<file path="src/rtl/fetch_unit.sv">
// Instruction-fetch stage: owns the PC, runs a req/ack handshake to
// instruction memory, and buffers one instruction for the IF/ID register.
//
// Ports:
//   clk, rst         clock; asynchronous active-low reset
//   stall            data hazard; IF/ID does not consume this cycle
//   redirect         control hazard; flush and refetch from redirectPC
//   redirectPC       branch/jump target
//   imemReq/imemAddr memory request and address, stable until acked
//   imemAck/imemData memory returns imemData in the ack cycle
//   pcOut/insnOut    buffered PC and instruction (0 when empty)
//   validOut         buffer holds a real instruction
module fetch_unit #(
  parameter int              ADDR_W   = 32,
  parameter int              INSN_W   = 32,
  parameter logic [ADDR_W-1:0] RESET_PC = '0,
  parameter int              PC_STEP  = 4
) (
  input  logic              clk,
  input  logic              rst,
  input  logic              stall,
  input  logic              redirect,
  input  logic [ADDR_W-1:0] redirectPC,
  output logic              imemReq,
  output logic [ADDR_W-1:0] imemAddr,
  input  logic              imemAck,
  input  logic [INSN_W-1:0] imemData,
  output logic [ADDR_W-1:0] pcOut,
  output logic [INSN_W-1:0] insnOut,
  output logic              validOut
);

  typedef enum logic [1:0] {
    READY = 2'd0,
    WAIT  = 2'd1,
    DRAIN = 2'd2
  } state_t;

  state_t              state_q, state_d;
  logic [ADDR_W-1:0]   pc_q, pc_d;
  logic [ADDR_W-1:0]   drain_q, drain_d;
  logic                bv_q, bv_d;
  logic [ADDR_W-1:0]   bpc_q, bpc_d;
  logic [INSN_W-1:0]   bin_q, bin_d;
  logic                req_c;
  logic [ADDR_W-1:0]   addr_c;
  logic                acc_c;

  always_comb begin
    state_d = state_q;
    pc_d    = pc_q;
    drain_d = drain_q;
    bv_d    = bv_q;
    bpc_d   = bpc_q;
    bin_d   = bin_q;
    req_c   = 1'b1;
    addr_c  = pc_q;
    unique case (state_q)
      READY:   req_c = !bv_q || !stall;
      DRAIN:   addr_c = drain_q;
      default: req_c = 1'b1;
    endcase
    // DRAIN acks return data of a flushed request
    acc_c = req_c && imemAck && (state_q != DRAIN);

    if (redirect) begin
      pc_d = redirectPC;
      bv_d = 1'b0;
      if (req_c && !imemAck) begin
        drain_d = addr_c;
        state_d = DRAIN;
      end else begin
        state_d = READY;
      end
    end else begin
      unique case (state_q)
        READY:   if (req_c && !imemAck) state_d = WAIT;
        WAIT:    if (imemAck) state_d = READY;
        DRAIN:   if (imemAck) state_d = READY;
        default: state_d = READY;
      endcase
      if (acc_c) begin
        bv_d  = 1'b1;
        bpc_d = addr_c;
        bin_d = imemData;
        pc_d  = pc_q + ADDR_W'(PC_STEP);
      end else if (!stall) begin
        bv_d = 1'b0;
      end
    end
  end

  always_ff @(posedge clk or negedge rst) begin
    if (!rst) begin
      state_q <= READY;
      pc_q    <= RESET_PC;
      drain_q <= '0;
      bv_q    <= 1'b0;
      bpc_q   <= '0;
      bin_q   <= '0;
    end else begin
      state_q <= state_d;
      pc_q    <= pc_d;
      drain_q <= drain_d;
      bv_q    <= bv_d;
      bpc_q   <= bpc_d;
      bin_q   <= bin_d;
    end
  end

  // request is forced low while reset is held
  assign imemReq  = rst && req_c;
  assign imemAddr = addr_c;
  assign validOut = bv_q;
  assign pcOut    = bv_q ? bpc_q : '0;
  assign insnOut  = bv_q ? bin_q : '0;

endmodule

</file>
<file path="config.mk">
export PLATFORM = asap7
export DESIGN_NAME = fetch_unit
export DESIGN_NICKNAME = d
export VERILOG_FILES = /design/src/rtl/fetch_unit.sv
export SDC_FILE = /design/constraint.sdc
export NUM_CORES = 1
export LEC_CHECK = 0
export BUFFER_PORTS_ARGS = -buffer_cell BUFx2_ASAP7_75t_R
export CAP_MARGIN = 20
export CORE_MARGIN = 1.5
export CORE_UTILIZATION = 60
export CORNER = BC
export DETAILED_ROUTE_END_ITERATION = 8
export PLACE_DENSITY = 0.87
export SYNTH_ARGS = -nofsm -noshare
export SYNTH_HDL_FRONTEND = slang
export SYNTH_SLANG_ARGS = --single-unit
</file>
<file path="constraint.sdc">
# times in ps, capacitances in fF
create_clock -name clk -period 665 [get_ports clk]
set_input_delay 99.75 -clock clk [delete_from_list [all_inputs] [get_ports clk]]
set_output_delay 99.75 -clock clk [all_outputs]
set_load 2 [all_outputs]
</file>
==> flow_summary.toml <==
[status]
run_status = "completed"

[sta]
achievable-frequency_ghz = 2.35
worst_slew_pin_slew_ps = 261
timing.final.ws_setup_ps = 240
final_critical_delay_including_setup_and_external_delays_ps = 425
finalMaxSlewViolations = 0
slew_headroom_pct = 18.6
skew_ps = 3.99
rsz0062_at_grt = "false"
final-hold-violation-count = 0
finalSetupViolations = 0
final_min_period_over_clock_period_pct = 63.9
tns_ps = 0

[worst_hold_path]
hold_start = "bpc_q[30]$_DFFE_PN0P_"
min_path_type = "reg2reg"
hold_end = "bpc_q[30]$_DFFE_PN0P_"
holdPathStages = 1

[logic_synthesis]
synth_top_cell_area_share_pct = 47.8
ys_types = 32
synthesis.instances = 717
dominant_combinational_cell_family_by_area_after_synthesis = "simple AND/OR/NAND/NOR gates"
ys.warnings.count = 1
synth_seq_cells = 131
syn-cell-area_um2 = 104
synth.avg_cell_area_um2 = 0.145
synthesized_area_fraction_occupied_by_ao_oa_aoi_and_oai_cells_pct = 20.3
post-synth-top-area-cell = "DFFASRHQNx1"
ys_seq_area_share_pct = 47.8
ffs_w_async_s_r_synth_pct = 100
post_synthesis_share_of_cell_area_spent_on_xor_and_xnor_gates_pct = 1.08
post_synthesis_share_of_cell_area_spent_on_full_adders_half_adders_and_majority_gates_pct = 0
ys.flop_type = "DFFASRHQNx1"
synth_simple_gate_area_share_pct = 25.4
synth_top_cells_by_area = "DFFASRHQNx1 (48%), NOR2x1 (15%), AO21x1 (10%)"

[cts]
ctsResizeCount = 0
clock_tree.htree_level_count = 4
holdBufCountCts = 0
clkSlewWorstSetupHoldPaths_ps = 12
cts_sink_count = 131
clock_path_buffers = 2
cts_tree = "done"
cts.repair_timing.setup_buffer_count = 0
worst_skew_pair.late_latency_ps = 62
cts_inserted_buffers = 17
clk_root_buffer_cell = "BUFx4"

[route]
drt_iter0_markers = 336
post_drt_via_cell_ratio = 7.15
post-route-drc-count = 0
via_count = 7803
routed-wl-m3_um = 1050
wl_m4_um = 353
avgRoutedWirePerCell_um = 2.11
postRouteWirelength_um = 2310
wl_m2_um = 824
drtAntennaViolNets = 0
drt_pre_antenna_iters = 3

[die]
initial_standard_cell_utilization_of_the_core_pct = 61.1
io-pin-count = 167
fp-row-count = 48
die_width_um = 16.2
die_height_um = 16.2
die-area_um2 = 261
core_um2 = 170

[finish]
design.final.nets = 1052
areaGrowthSynthToFinish_pct = 21.6
post-route-cell-area_um2 = 126
antenna_cells_inserted = 0
post_route_cells_drive_above_1_share_pct = 26.9

[worst_setup_path]
crit-reg2reg-launch = "state_q[0]$_DFFE_PN0P_"
critical-path-max-stage-delay_ps = 125
cp_data_required_time_ps = 565
data_arrival_time_of_the_critical_path_ps = 325
worst_path_max_delay_cell = "DFFASRHQNx1"
critical_path_class = "reg2out"
cp-startpoint = "state_q[0]$_DFFE_PN0P_"
start_kind = "flip-flop"
series_of_cell_instances_along_the_critical_path = "NAND2x1 -> BUFx3 -> AND2x2 -> NOR2x1 -> BUFx2"
regToRegEndpoint = "drain_q[28]$_DFFE_PN0P_"
critical_path.max_fanout = 39
timing.reg2reg.setup_slack_ps = 300
timing.reg2reg.worst_path_depth = 4
worst_setup_path_end_kind = "output pin"

[power_and_ir_drop]
max-vdd-ir-drop_mv = 2.55
power-per-cell-area_mw_per_mm2 = 7420
total_power_w = 0.000938
cellLeakagePower_nw = 57.2

[global_routing]
grt_first_pass_wirelength_um = 3610
grt_overflow = 0
groute.usage.overall_pct = 10.6
maximum_number_of_pins_on_one_net_before_global_route_repair = 73
first_global_vias = 6946

[placed_design]
post-place-ws_ps = 240
post_dp_cell_area_um2 = 121
globalplace.congestion = 0.562
place.port_buffers = 166
hpwl_dp_um = 1660

[flow_run]
max_cap_violations = 0
critical path: cells and delay by family (launching register included):
kind	cells	cell delay [ps]
and+or+nand+nor	3	77
DFF	1	125
buffers and inverters	2	54
per-layer routing:
metal,track usage [%],vias to the layer above,share of wire (%)
M6,0,0,0
M5,3.03,0,3.5
M2,26.4,4186,36
M1,-,2833,-
M4,3.33,94,15
M3,19.4,690,45
M7,0,-,0
worst max-delay path by stage:
stage	to	slack (ps)	cells past startpoint
floorplan	bpc_q[17]$_DFFE_PN0P_	419	7
global placement	bin_q[24]$_DFFE_PN0P_	245	7
detailed placement	bin_q[23]$_DFFE_PN0P_	240	7
CTS	imemAddr[18]	242	5
global route	imemAddr[18]	232	5
finish	imemAddr[18]	240	5
area by class of cell:
type | count | area [µm²]
sequential | 131 | 49.7
multi-input combinational | 497 | 48.7
fill | 892 | 43.7
timing repair buffer | 174 | 12.8
tie | 131 | 5.73
clock buffer | 23 | 4.55
tap | 96 | 2.80
inverter | 31 | 1.36
clock inverter | 9 | 0.787
flip-flops by register name, summed over array words and instances (netlist names):
| signal | cells |
|---|---|
| bpc_q | 32 |
| pc_q | 32 |
| bin_q | 32 |
| state_q | 2 |
| drain_q | 32 |
| validOut | 1 |
Yosys cell counts (all sizes together) (4+ instances only):
| cell | number |
|---|---|
| OR4 | 15 |
| INV | 31 |
| NOR2 | 174 |
| OR2 | 11 |
| AOI21 | 33 |
| BUF | 57 |
| OR3 | 13 |
| AO22 | 4 |
| XNOR2 | 7 |
| OR5 | 10 |
| OA211 | 15 |
| DFFASRHQN | 131 |
| OA21 | 4 |
| AO21 | 120 |
| AND2 | 15 |
| AND3 | 34 |
| OAI21 | 4 |
| OA31 | 4 |
| NAND2 | 13 |
where the power goes:
group	internal (W)	total (W)	switching, W
logic	0.000114	0.000231	0.000117
clock network	0.000199	0.000327	0.000128
registers	0.000321	0.000380	0.0000592
metrics by stage:
step	std cells	hold slack (ps)	utilization (%)
after floorplan	847	38.2	-
after global placement	1060	39.3	71.2
after detailed placement	1060	39.9	71.2
after CTS	1092	40.1	74.3
after global routing	1092	36.9	74.3
final	1092	39.5	74.3
placed cells by master (no fill, tap or decap), types with 15 or more instances in the layout:
| master | instances |
|---|---|
| AND2x2 | 15 |
| AND3x1 | 34 |
| AO21x1 | 120 |
| AOI21x1 | 33 |
| BUFx10 | 16 |
| BUFx2 | 166 |
| DFFASRHQNx1 | 131 |
| INVx1 | 31 |
| NOR2x1 | 174 |
| OA211x2 | 15 |
| OR4x1 | 15 |
| TIEHIx1 | 131 |
kinds of logic (layout without fill, tap and decap cells):
family,Yosys count,after routing
AO/OA/AOI/OAI,198,198
XOR/XNOR,7,7
buffers and inverters,88,237
flip-flops,131,131
other,1,131
AND/OR/NAND/NOR,292,292
Power figures use the tool's default switching activity.
